**config.mk**
```make
export PLATFORM = ihp-sg13g2
export DESIGN_NAME = decode_stage
export DESIGN_NICKNAME = d
export VERILOG_FILES = /design/src/rtl/decode_pkg.sv /design/src/rtl/decode_stage_instr_field_split.sv /design/src/rtl/decode_stage.sv
export SDC_FILE = /design/constraint.sdc
export NUM_CORES = 1
export LEC_CHECK = 0
export BUFFER_PORTS_ARGS = -buffer_cell sg13g2_buf_2
export CAP_MARGIN = 20
export CELL_PAD_IN_SITES_DETAIL_PLACEMENT = 1
export CELL_PAD_IN_SITES_GLOBAL_PLACEMENT = 1
export CORE_MARGIN = 30
export CORE_UTILIZATION = 44
export CTS_CLUSTER_SIZE = 7
export DETAILED_ROUTE_END_ITERATION = 12
export GPL_ROUTABILITY_DRIVEN = 0
export PLACE_DENSITY = 0.78
export SYNTH_ARGS = -nofsm -noshare
export SYNTH_HDL_FRONTEND = slang
export SYNTH_SLANG_ARGS = --single-unit
```
**constraint.sdc**
```tcl
create_clock -name clk -period 1.3 [get_ports clk]
set_clock_uncertainty 0.05 [all_clocks]
set_input_delay 0.325 -clock clk [delete_from_list [all_inputs] [get_ports clk]]
set_output_delay 0.325 -clock clk [all_outputs]
set_load 0.01 [all_outputs]
```
**src/rtl/decode_pkg.sv**
```systemverilog
// Decode stage shared types: FSM state, default field widths and offsets.
package decode_pkg;

  typedef enum logic {
    S_OP  = 1'b0,
    S_IMM = 1'b1
  } dec_state_t;

  localparam int DEF_WIDTH    = 16;
  localparam int DEF_OPCODE_W = 5;
  localparam int DEF_RA_W     = 3;

  localparam logic [1:0] DEF_IMM_CLASS = 2'b10;

  localparam int DEF_OP_LSB  = DEF_WIDTH - DEF_OPCODE_W;
  localparam int DEF_RS1_LSB = DEF_OP_LSB - DEF_RA_W;
  localparam int DEF_RS2_LSB = DEF_RS1_LSB - DEF_RA_W;
  localparam int DEF_RD_LSB  = DEF_RS2_LSB - DEF_RA_W;

endpackage

```
**src/rtl/decode_stage_instr_field_split.sv**
```systemverilog
// Combinational instruction field splitter, shared with the hazard unit.
module instr_field_split
  import decode_pkg::*;
#(
  parameter int         WIDTH     = DEF_WIDTH,
  parameter int         OPCODE_W  = DEF_OPCODE_W,
  parameter int         RA_W      = DEF_RA_W,
  parameter logic [1:0] IMM_CLASS = DEF_IMM_CLASS
) (
  input  logic [WIDTH-1:0]    instr,
  output logic [OPCODE_W-1:0] opcode,
  output logic [RA_W-1:0]     rs1,
  output logic [RA_W-1:0]     rs2,
  output logic [RA_W-1:0]     rd,
  output logic                is_two_word
);

  localparam int OP_LSB  = WIDTH - OPCODE_W;
  localparam int RS1_LSB = OP_LSB - RA_W;
  localparam int RS2_LSB = RS1_LSB - RA_W;
  localparam int RD_LSB  = RS2_LSB - RA_W;

  // Shift-then-truncate keeps the ignored low bits out of the netlist.
  assign opcode = OPCODE_W'(instr >> OP_LSB);
  assign rs1    = RA_W'(instr >> RS1_LSB);
  assign rs2    = RA_W'(instr >> RS2_LSB);
  assign rd     = RA_W'(instr >> RD_LSB);

  assign is_two_word = (opcode[OPCODE_W-1 -: 2] == IMM_CLASS);

endmodule

```
**src/rtl/decode_stage.sv**
```systemverilog
// Instruction decode stage: field split, two-word immediate collection,
// registered output bundle with valid/ready on both sides and flush.
module decode_stage
  import decode_pkg::*;
#(
  parameter int         WIDTH     = DEF_WIDTH,
  parameter int         OPCODE_W  = DEF_OPCODE_W,
  parameter int         RA_W      = DEF_RA_W,
  parameter logic [1:0] IMM_CLASS = DEF_IMM_CLASS
) (
  input  logic                clk,
  input  logic                rst,
  input  logic                in_valid,
  output logic                in_ready,
  input  logic [WIDTH-1:0]    instr,
  input  logic                flush,
  output logic                out_valid,
  input  logic                out_ready,
  output logic [OPCODE_W-1:0] opcode,
  output logic [RA_W-1:0]     rs1,
  output logic [RA_W-1:0]     rs2,
  output logic [RA_W-1:0]     rd,
  output logic                has_imm,
  output logic [WIDTH-1:0]    imm
);

  dec_state_t r_state, w_state_nxt;

  logic                r_out_valid;
  logic [OPCODE_W-1:0] r_opcode, r_pend_opcode;
  logic [RA_W-1:0]     r_rs1, r_rs2, r_rd;
  logic [RA_W-1:0]     r_pend_rs1, r_pend_rs2, r_pend_rd;
  logic                r_has_imm;
  logic [WIDTH-1:0]    r_imm;

  logic [OPCODE_W-1:0] w_opcode;
  logic [RA_W-1:0]     w_rs1, w_rs2, w_rd;
  logic                w_two;
  logic                w_accept, w_xfer;

  instr_field_split #(
    .WIDTH    (WIDTH),
    .OPCODE_W (OPCODE_W),
    .RA_W     (RA_W),
    .IMM_CLASS(IMM_CLASS)
  ) u_split (
    .instr      (instr),
    .opcode     (w_opcode),
    .rs1        (w_rs1),
    .rs2        (w_rs2),
    .rd         (w_rd),
    .is_two_word(w_two)
  );

  assign in_ready = !flush && (!r_out_valid || out_ready);
  assign w_accept = in_valid && in_ready;
  assign w_xfer   = r_out_valid && out_ready;

  always_comb begin
    w_state_nxt = r_state;
    if (flush) begin
      w_state_nxt = S_OP;
    end else if (w_accept) begin
      unique case (r_state)
        S_OP:  w_state_nxt = w_two ? S_IMM : S_OP;
        S_IMM: w_state_nxt = S_OP;
        default: w_state_nxt = S_OP;
      endcase
    end
  end

  always_ff @(posedge clk) begin
    if (rst) begin
      r_state       <= S_OP;
      r_out_valid   <= 1'b0;
      r_opcode      <= '0;
      r_rs1         <= '0;
      r_rs2         <= '0;
      r_rd          <= '0;
      r_has_imm     <= 1'b0;
      r_imm         <= '0;
      r_pend_opcode <= '0;
      r_pend_rs1    <= '0;
      r_pend_rs2    <= '0;
      r_pend_rd     <= '0;
    end else begin
      r_state <= w_state_nxt;
      if (flush) begin
        r_out_valid   <= 1'b0;
        r_pend_opcode <= '0;
        r_pend_rs1    <= '0;
        r_pend_rs2    <= '0;
        r_pend_rd     <= '0;
      end else if (w_accept && r_state == S_IMM) begin
        r_opcode    <= r_pend_opcode;
        r_rs1       <= r_pend_rs1;
        r_rs2       <= r_pend_rs2;
        r_rd        <= r_pend_rd;
        r_has_imm   <= 1'b1;
        r_imm       <= instr;
        r_out_valid <= 1'b1;
      end else if (w_accept && w_two) begin
        r_pend_opcode <= w_opcode;
        r_pend_rs1    <= w_rs1;
        r_pend_rs2    <= w_rs2;
        r_pend_rd     <= w_rd;
        // Accept implies any held bundle is leaving this cycle.
        if (w_xfer) r_out_valid <= 1'b0;
      end else if (w_accept) begin
        r_opcode    <= w_opcode;
        r_rs1       <= w_rs1;
        r_rs2       <= w_rs2;
        r_rd        <= w_rd;
        r_has_imm   <= 1'b0;
        r_imm       <= '0;
        r_out_valid <= 1'b1;
      end else if (w_xfer) begin
        r_out_valid <= 1'b0;
      end
    end
  end

  assign out_valid = r_out_valid;
  assign opcode    = r_opcode;
  assign rs1       = r_rs1;
  assign rs2       = r_rs2;
  assign rd        = r_rd;
  assign has_imm   = r_has_imm;
  assign imm       = r_imm;

endmodule
```
==> impl_metrics.ini, run 1 <==
[outcome]
status = finished clean

[layout]
drive_above_1_share = 0.203
regArea_um2 = 2300
nNetsFinal = 417
multiInputGateArea_um2 = 1960
antenna_cells = 0
fillers = 691
area_delta_synth_final_pct = 23.9

[synthesis]
synthTopCellsByCount = 47 x dfrbpq_1, 31 x nor2b_1, 30 x nand2_1
synth_area_um2 = 4570
synth_most_common_cell = dfrbpq_1
avgSynthCellArea_um2 = 17.3
synthCells = 264
seq_area_frac_synth = 0.504
ys_top_cells_by_area = dfrbpq_1 50%, mux2_1 9.9%, nor2b_1 6.2%
synth-main-ff-cell = dfrbpq_1
yosysWarnings = 1
synth_top_cell_by_area = dfrbpq_1
ys_types = 24
yosysTopAreaCellShare = 0.504
ys_seq_elements = 47

[drt]
route.metal4.wl_um = 97
routed_wl_mm = 9.90
viasPerCell = 5.21
firstDrtPassIters = 4
drc_errors = 0
routed-wl-metal3_mm = 4.12
vias = 2057
final_antenna_net_count = 0
wl_per_cell_um = 25.1
drt_iter0_drc = 92
metal2_length_mm = 5.69

[sta]
hold_viol = 0
setup_viol = 0
fin_tns_setup_ns = 0
tightest_slew_ns = 0.213
maxSlewViolCount = 0
min_period_over_period = 0.919
slew_headroom = 0.915
rsz0062_at_grt = no
layout_setup_ws_ns = 0.106
drv_fanout = 0
period_needed_ns = 1.19
max_freq_mhz = 837

[clocking]
cts_max_level = 3
cts_inserted_buffers = 9
insertion_delay_ns = 0.23
post-cts-setup-buffers = 0
cts-root-buf = buf_4
cts_resized = 0
clk_path_buf_depth = 2
cts_sinks = 47
cts_tree = done
holdBufCountCts = 0
cts.clk_slew.worst_paths_ns = 0.05

[floorplanning]
num_io_pins = 54
n_tap_cell = 0
core_um2 = 9950
die_h_um = 162
fp-row-count = 26
dieWidth_um = 162
die-area_um2 = 26200
start_util = 0.459

[worst_setup_path]
path_buf_inv = 1
cp_top_family = simple AND/OR/NAND/NOR gates
path_cells = nor2b_1 > nor2_1 > buf_2
worst-path-max-fanout = 4
cp-start-kind = flip-flop
end_kind = output pin
slowest_delay_ns = 0.22
crit_type = reg2out
crit_arrival_ns = 0.82
cpMaxStageDelayCell = dfrbpq_1
critPathRequiredTime_ns = 0.93

[global_routing]
grt_pass1_vias = 2274
grt_max_degree = 9
overflow = 0
track_usage = 0.0527
grt_pass1_wl_mm = 15.3
antenna_found_initial = 0

[power]
irDropWorstVdd_v = 0.00350
cellLeakagePower_nw = 255
power_density_nw_per_um2 = 494

[placed_design]
dp_hpwl_mm = 8.11
numPortBuffers = 53
pre_cts_ws_ns = 0.00625

[run]
cap_viol_max_count = 0

[worst_hold_path]
hold_class = reg2reg
[worst reg2reg max path, stage by stage, from the launching register on]
cell and delay, ns:
dfrbpq_1 0.25, nor2_2 0.08, a221oi_1 0.17, buf_2 0.17
buf_8 0.11, buf_1 0.08, o21ai_1 0.07
[per-stage QoR]
stage / utilization / hold slack, ns / area [µm²] / power, mW / instances
finish: 0.569 / 0.245 / 5660 / 2.80 / 395
global route: 0.569 / 0.257 / 5660 / 2.90 / 395
CTS: 0.569 / 0.248 / 5660 / 2.82 / 395
detailed placement: 0.555 / 0.232 / 5530 / 2.25 / 385
global placement: 0.555 / 0.232 / 5530 / 2.24 / 385
floorplan: - / 0.209 / 4900 / 2.16 / 310
[metal layers]
metal,GRT usage,share of wire,vias up
Metal5,0,0,-
Metal4,0,0.0098,0
Metal3,0.0791,0.42,21
Metal2,0.138,0.57,893
Metal1,-,-,1143
[logic make-up (layout without fill, tap and decap cells)]
logic type	after synthesis	after routing	synth area share
compound gates	37	37	0.0759
buf+inv	26	111	0.0659
flops	47	47	0.504
mux	25	25	0.0993
other cells	1	47	0.00159
simple gates	128	128	0.253
[power breakdown]
group          internal (mW)  total (mW)  switching [mW]
Combinational          0.112       0.234           0.122
Clock                  0.257       0.571           0.314
Sequential              1.98        1.99         0.00803
[placed cells by master (no fill, tap or decap)]
master     n
nor2b_1   31
dfrbpq_1  47
buf_1     28
and3_1     2
inv_1      5
a21oi_1   15
nand2_1   30
nand3_1    1
o21ai_1   20
or3_1      1
tiehi     47
and2_1    24
mux2_1    25
nor2_1     1
buf_8      4
nand3b_1   1
nand4_1   19
or2_1      1
buf_4     12
nor2_2     2
buf_2     62
a221oi_1   2
nand2b_1  15
[sequential cells by signal (all words and copies together), names as in the netlist]
register	flops
out_valid	1
rs2	3
rs1	3
r_pend_rd	3
rd	3
r_pend_opcode	5
r_state	1
opcode	5
r_pend_rs2	3
has_imm	1
imm	16
r_pend_rs1	3
[final timing paths]
| kind | start | to | slack (ns) | cells past startpoint |
|---|---|---|---|---|
| worst max-delay path | out_valid$_SDFF_PP0_ | in_ready | 0.11 | 3 |
| worst min-delay path | r_pend_opcode[3]$_SDFFE_PP0P_ | r_pend_opcode[3]$_SDFFE_PP0P_ | 0.24 | 1 |
| worst max register to register | r_state$_SDFFE_PP0P_ | imm[11]$_SDFFE_PP0P_ | 0.21 | 6 |
| worst min register to register | r_pend_opcode[3]$_SDFFE_PP0P_ | r_pend_opcode[3]$_SDFFE_PP0P_ | 0.24 | 1 |
[area by class of cell]
cell class | instances | share of cell area
sequential | 47 | 0.407
timing repair buffer | 97 | 0.160
multi-input combinational | 190 | 0.346
clock inverter | 1 | 0.000961
inverter | 4 | 0.00384
tie | 47 | 0.0602
clock buffer | 9 | 0.0231
No activity file was read; power rests on OpenSTA's default activity.
==> run 2: changes to the inputs <==
clock period = 1.25 ns   (was 1.3 ns; I/O delays follow)
==> run 2 against run 1 <==
Against the previous run: die area stayed put; largest power group unchanged; wire length up 2.4%; flip-flop and latch count unchanged; power grew 3.9%; setup slack better by 0.022 ns; combinational power rose by 2%; design area down 1.2%; sequential power rose by 4%; core utilization shrank 0.66 points; clock power rose by 4.2%; critical path depth is the same.
==> impl_metrics.ini, run 2 (synthesized netlist as in run 1, its figures left out) <==
[sta]
setup_viol = 0
maxSlewViolCount = 0
rsz0062_at_grt = no
period_needed_ns = 1.12
max_freq_mhz = 891
slew_headroom = 0.910
drv_fanout = 0
min_period_over_period = 0.897
tightest_slew_ns = 0.226
hold_viol = 0

[drt]
viasPerCell = 5.36
firstDrtPassIters = 4
wl_per_cell_um = 26.0
routed-wl-metal3_mm = 4.19
final_antenna_net_count = 0
route.metal4.wl_um = 68
drc_errors = 0
vias = 2090
top_layer = Metal4
metal2_length_mm = 5.89
drt_iter0_drc = 83
routed_wl_mm = 10.1

[clocking]
insertion_delay_ns = 0.23
cts_inserted_buffers = 9
cts_sinks = 47
cts_max_level = 3
cts_tree = done
cts.clk_slew.worst_paths_ns = 0.05
clk_path_buf_depth = 2
post-cts-setup-buffers = 0
cts-root-buf = buf_4

[floorplanning]
num_io_pins = 54
die_h_um = 162
fp-row-count = 26
die-area_um2 = 26200
dieWidth_um = 162
start_util = 0.459
n_tap_cell = 0
core_um2 = 9950

[worst_setup_path]
cp-start-kind = flip-flop
critPathRequiredTime_ns = 0.89
worst-path-max-fanout = 4
end_kind = output pin
crit_type = reg2out
crit_arrival_ns = 0.76

[layout]
layout_common_cells = 65 x buf_2, 47 x dfrbpq_1, 47 x tiehi
drive_above_1_share = 0.205
area_delta_synth_final_pct = 22.5
multiInputGateArea_um2 = 1960
nNetsFinal = 412
fillers = 690
antenna_cells = 0
largest_register_ffs = 16
final_area_um2 = 5600
regArea_um2 = 2300
final_common_cell = buf_2

[power]
switchingPower_mw = 0.464
total_power_mw = 2.90
power_frac_seq = 0.713
pwr-share-comb = 0.082
irDropWorstVdd_v = 0.00437
cellLeakagePower_nw = 262
switching_share = 0.160
p_clk_frac = 0.205
power_density_nw_per_um2 = 519
intPower_mw = 2.44

[global_routing]
grt_max_degree = 9
antenna_found_initial = 0
track_usage = 0.0542
grt_pass1_vias = 2266
grt_pass1_wl_mm = 15.6
overflow = 0

[placed_design]
numPortBuffers = 53
dp_hpwl_mm = 8.32
dpl-instance-area_um2 = 5460

[worst_hold_path]
hold_class = reg2reg

[outcome]
status = finished clean

[run]
cap_viol_max_count = 0
[run 2: cell count changes in the layout (fill, tap and decap cells not counted), sizes merged]
| cell | change |
|---|---|
| buf | -5 |
[run 2: final cells by class]
| class | count | share of cell area |
|---|---|---|
| clock inverters | 1 | 0.000972 |
| repair buffers | 92 | 0.149 |
| inverters | 4 | 0.00389 |
| tie cells | 47 | 0.0609 |
| flip-flops and latches | 47 | 0.411 |
| multi-input cells | 190 | 0.350 |
| clock buffers | 9 | 0.0233 |
[run 2: power by group through the flow]
stage | sequential, mW | clock [mW] | combinational (mW)
5_1_grt | 2.07 | 0.674 | 0.265
3_3_place_gp | 2.10 | 0 | 0.231
4_1_cts | 2.07 | 0.619 | 0.239
2_1_floorplan | 2.10 | 0 | 0.145
3_5_place_dp | 2.10 | 0 | 0.238
6_report | 2.07 | 0.595 | 0.239
[run 2: final timing paths]
| path | start | to | slack (ns) | depth (start not counted) |
|---|---|---|---|---|
| hold reg to reg | r_pend_opcode[3]$_SDFFE_PP0P_ | r_pend_opcode[3]$_SDFFE_PP0P_ | 0.25 | 1 |
| setup reg to reg | r_state$_SDFFE_PP0P_ | rs1[1]$_SDFFE_PP0P_ | 0.14 | 6 |
| hold / removal | r_pend_opcode[3]$_SDFFE_PP0P_ | r_pend_opcode[3]$_SDFFE_PP0P_ | 0.25 | 1 |
| setup / recovery | out_valid$_SDFF_PP0_ | in_ready | 0.13 | 3 |
[run 2: per-layer routing]
layer,up-vias,GRT usage
Metal5,-,0
Metal4,0,0
Metal1,1133,-
Metal2,935,0.147
Metal3,22,0.0781
[run 2: repair_timing]
item | in CTS | in global routing
hold buffers | 0 | 0
endpoints found under the setup margin | 0 | 1
gates resized for setup | 0 | 1
[run 2: worst max-delay path, cell delays in order, from the launching register on]
cell and delay [ns]:
dfrbpq_1 0.22, nor2b_2 0.17, nor2_1 0.05, buf_2 0.09
[run 2: stage by stage]
step | setup WS (ns) | hold slack, ns | TNS [ns] | utilization | instances
3_5_place_dp | -0.0274 | 0.236 | -0.217 | 0.548 | 380
4_1_cts | 0.0505 | 0.250 | 0 | 0.562 | 390
2_1_floorplan | 0.155 | 0.209 | 0 | - | 310
5_1_grt | 0.0487 | 0.264 | 0 | 0.562 | 390
3_3_place_gp | 0.0114 | 0.233 | 0 | 0.548 | 380
6_report | 0.128 | 0.247 | 0 | 0.562 | 390
==> run 3: changes to the inputs <==
--- a/config.mk
+++ b/config.mk
@@ -13,2 +13,3 @@
 export CORE_UTILIZATION = 44
+export CTS_CLUSTER_DIAMETER = 150
 export CTS_CLUSTER_SIZE = 7
@@ -17,2 +18,3 @@
 export PLACE_DENSITY = 0.78
+export REMOVE_ABC_BUFFERS = 1
 export SYNTH_ARGS = -nofsm -noshare
--- a/constraint.sdc
+++ b/constraint.sdc
@@ -4,2 +4,2 @@
 set_output_delay 0.3125 -clock clk [all_outputs]
-set_load 0.01 [all_outputs]
+set_load 0.02 [all_outputs]
==> run 3 against run 2 <==
Against the previous run: core utilization increased by 0.80 points; sequential power hardly changed; clock power is 3% higher; die area unchanged; global-route usage decreased by 0.17 points; largest power group unchanged; setup slack worse by 0.027 ns; fmax fell by 2.4%; design area is 1.4% higher; hold slack lost 0.0024 ns; final cell count is 0.51% higher; critical path depth did not move.
==> impl_metrics.ini, run 3 (synthesized netlist as in run 1, its figures left out) <==
[outcome]
status = finished clean

[layout]
layout_common_cells = 62 x buf_2, 47 x dfrbpq_1, 47 x tiehi
nNetsFinal = 414
drive_above_1_share = 0.212
area_delta_synth_final_pct = 24.3
antenna_cells = 0
finish.utilization = 0.570
final_common_cell = buf_2
largest_register_ffs = 16

[worst_setup_path]
worst-path-max-fanout = 4
crit_type = reg2out
r2r-end = imm[5]$_SDFFE_PP0P_
cp-start-kind = flip-flop
end_kind = output pin
crit_end = in_ready
critPathRequiredTime_ns = 0.89
rrSetupSlack_ns = 0.19
setup.worst_path.start = out_valid$_SDFF_PP0_
crit_arrival_ns = 0.79
r2r_cells = 5
worstReg2RegStart = out_valid$_SDFF_PP0_

[clocking]
clk_path_buf_depth = 2
insertion_delay_ns = 0.24
cts_max_level = 3
cts_tree = done
cts-root-buf = buf_4
cts_inserted_buffers = 9
cts_sinks = 47
cts.clk_slew.worst_paths_ns = 0.05

[floorplanning]
num_io_pins = 54
die_h_um = 162
die-area_um2 = 26200
dieWidth_um = 162
start_util = 0.459
n_tap_cell = 0
fp-row-count = 26
core_um2 = 9950

[sta]
hold_viol = 0
tightest_slew_ns = 0.221
max_freq_mhz = 870
period_needed_ns = 1.15
min_period_over_period = 0.919
setup_viol = 0
drv_fanout = 0
slew_headroom = 0.912
rsz0062_at_grt = no
maxSlewViolCount = 0
fin_tns_setup_ns = 0

[global_routing]
antenna_found_initial = 0
grt_max_degree = 9
grt_pass1_vias = 2243
overflow = 0
track_usage = 0.0525
grt_pass1_wl_mm = 15.3

[worst_hold_path]
hp-start = r_pend_opcode[3]$_SDFFE_PP0P_
hold_class = reg2reg

[power]
cellLeakagePower_nw = 257
total_power_mw = 2.94
power_density_nw_per_um2 = 517
irDropWorstVdd_v = 0.00438

[drt]
firstDrtPassIters = 4
final_antenna_net_count = 0
routed_wl_mm = 10.2
viasPerCell = 5.31
drc_errors = 0
vias = 2080
wl_per_cell_um = 26.0
drt_iter0_drc = 123

[placed_design]
dp_hpwl_mm = 8.12
numPortBuffers = 53

[run]
cap_viol_max_count = 0
run 3: changes by cell type in the layout (fill, tap and decap cells not counted), sizes merged:
cell  previous run  this run
buf            101       103
run 3: where the power goes:
| part | total [mW] | switching [mW] | internal [mW] |
|---|---|---|---|
| clock | 0.614 | 0.346 | 0.267 |
| combinational | 0.255 | 0.137 | 0.118 |
| sequential | 2.07 | 0.00796 | 2.06 |
| total | 2.94 | 0.491 | 2.45 |
run 3: area by class of cell:
type,count,area (µm²)
inverter,4,21.8
sequential,47,2300
clock inverter,1,5.44
multi-input combinational,190,1960
timing repair buffer,94,914
tie,47,341
clock buffer,9,131
fill,701,4280
run 3: timing repair:
item                                    4_1_cts  5_1_grt
setup buffers                                 0        0
endpoints found under the setup margin        0        1
hold buffers                                  0        0
gates resized for setup                       0        1
run 3: worst min path at each step:
stage / to / slack [ns] / cells after the start
after floorplan: r_pend_opcode[3]$_SDFFE_PP0P_ / 0.21 / 1
after global placement: r_pend_opcode[3]$_SDFFE_PP0P_ / 0.22 / 1
after detailed placement: r_pend_opcode[3]$_SDFFE_PP0P_ / 0.23 / 1
after CTS: r_pend_opcode[3]$_SDFFE_PP0P_ / 0.24 / 1
after global routing: imm[15]$_SDFFE_PP0P_ / 0.26 / 3
final: r_pend_opcode[3]$_SDFFE_PP0P_ / 0.24 / 1
run 3: stage by stage:
step / setup WS [ns] / hold WS, ns / instance area (µm²) / cells
after floorplan: -1.07 / 0.209 / 4620 / 288
after global placement: 0.000172 / 0.224 / 5540 / 382
after detailed placement: -0.0432 / 0.227 / 5540 / 382
after CTS: 0.0328 / 0.244 / 5670 / 392
after global routing: 0.0325 / 0.260 / 5680 / 392
final: 0.101 / 0.244 / 5680 / 392
run 3: layer usage:
layer   wire [µm]  GRT usage
Metal5          0          0
Metal4         93          0
Metal3       4300     0.0785
Metal2       5790      0.138
run 3: critical path, cell delays in order (launching register included):
cell      delay [ns]
dfrbpq_1        0.22
nor2b_2         0.16
nor2_1          0.06
buf_2           0.11
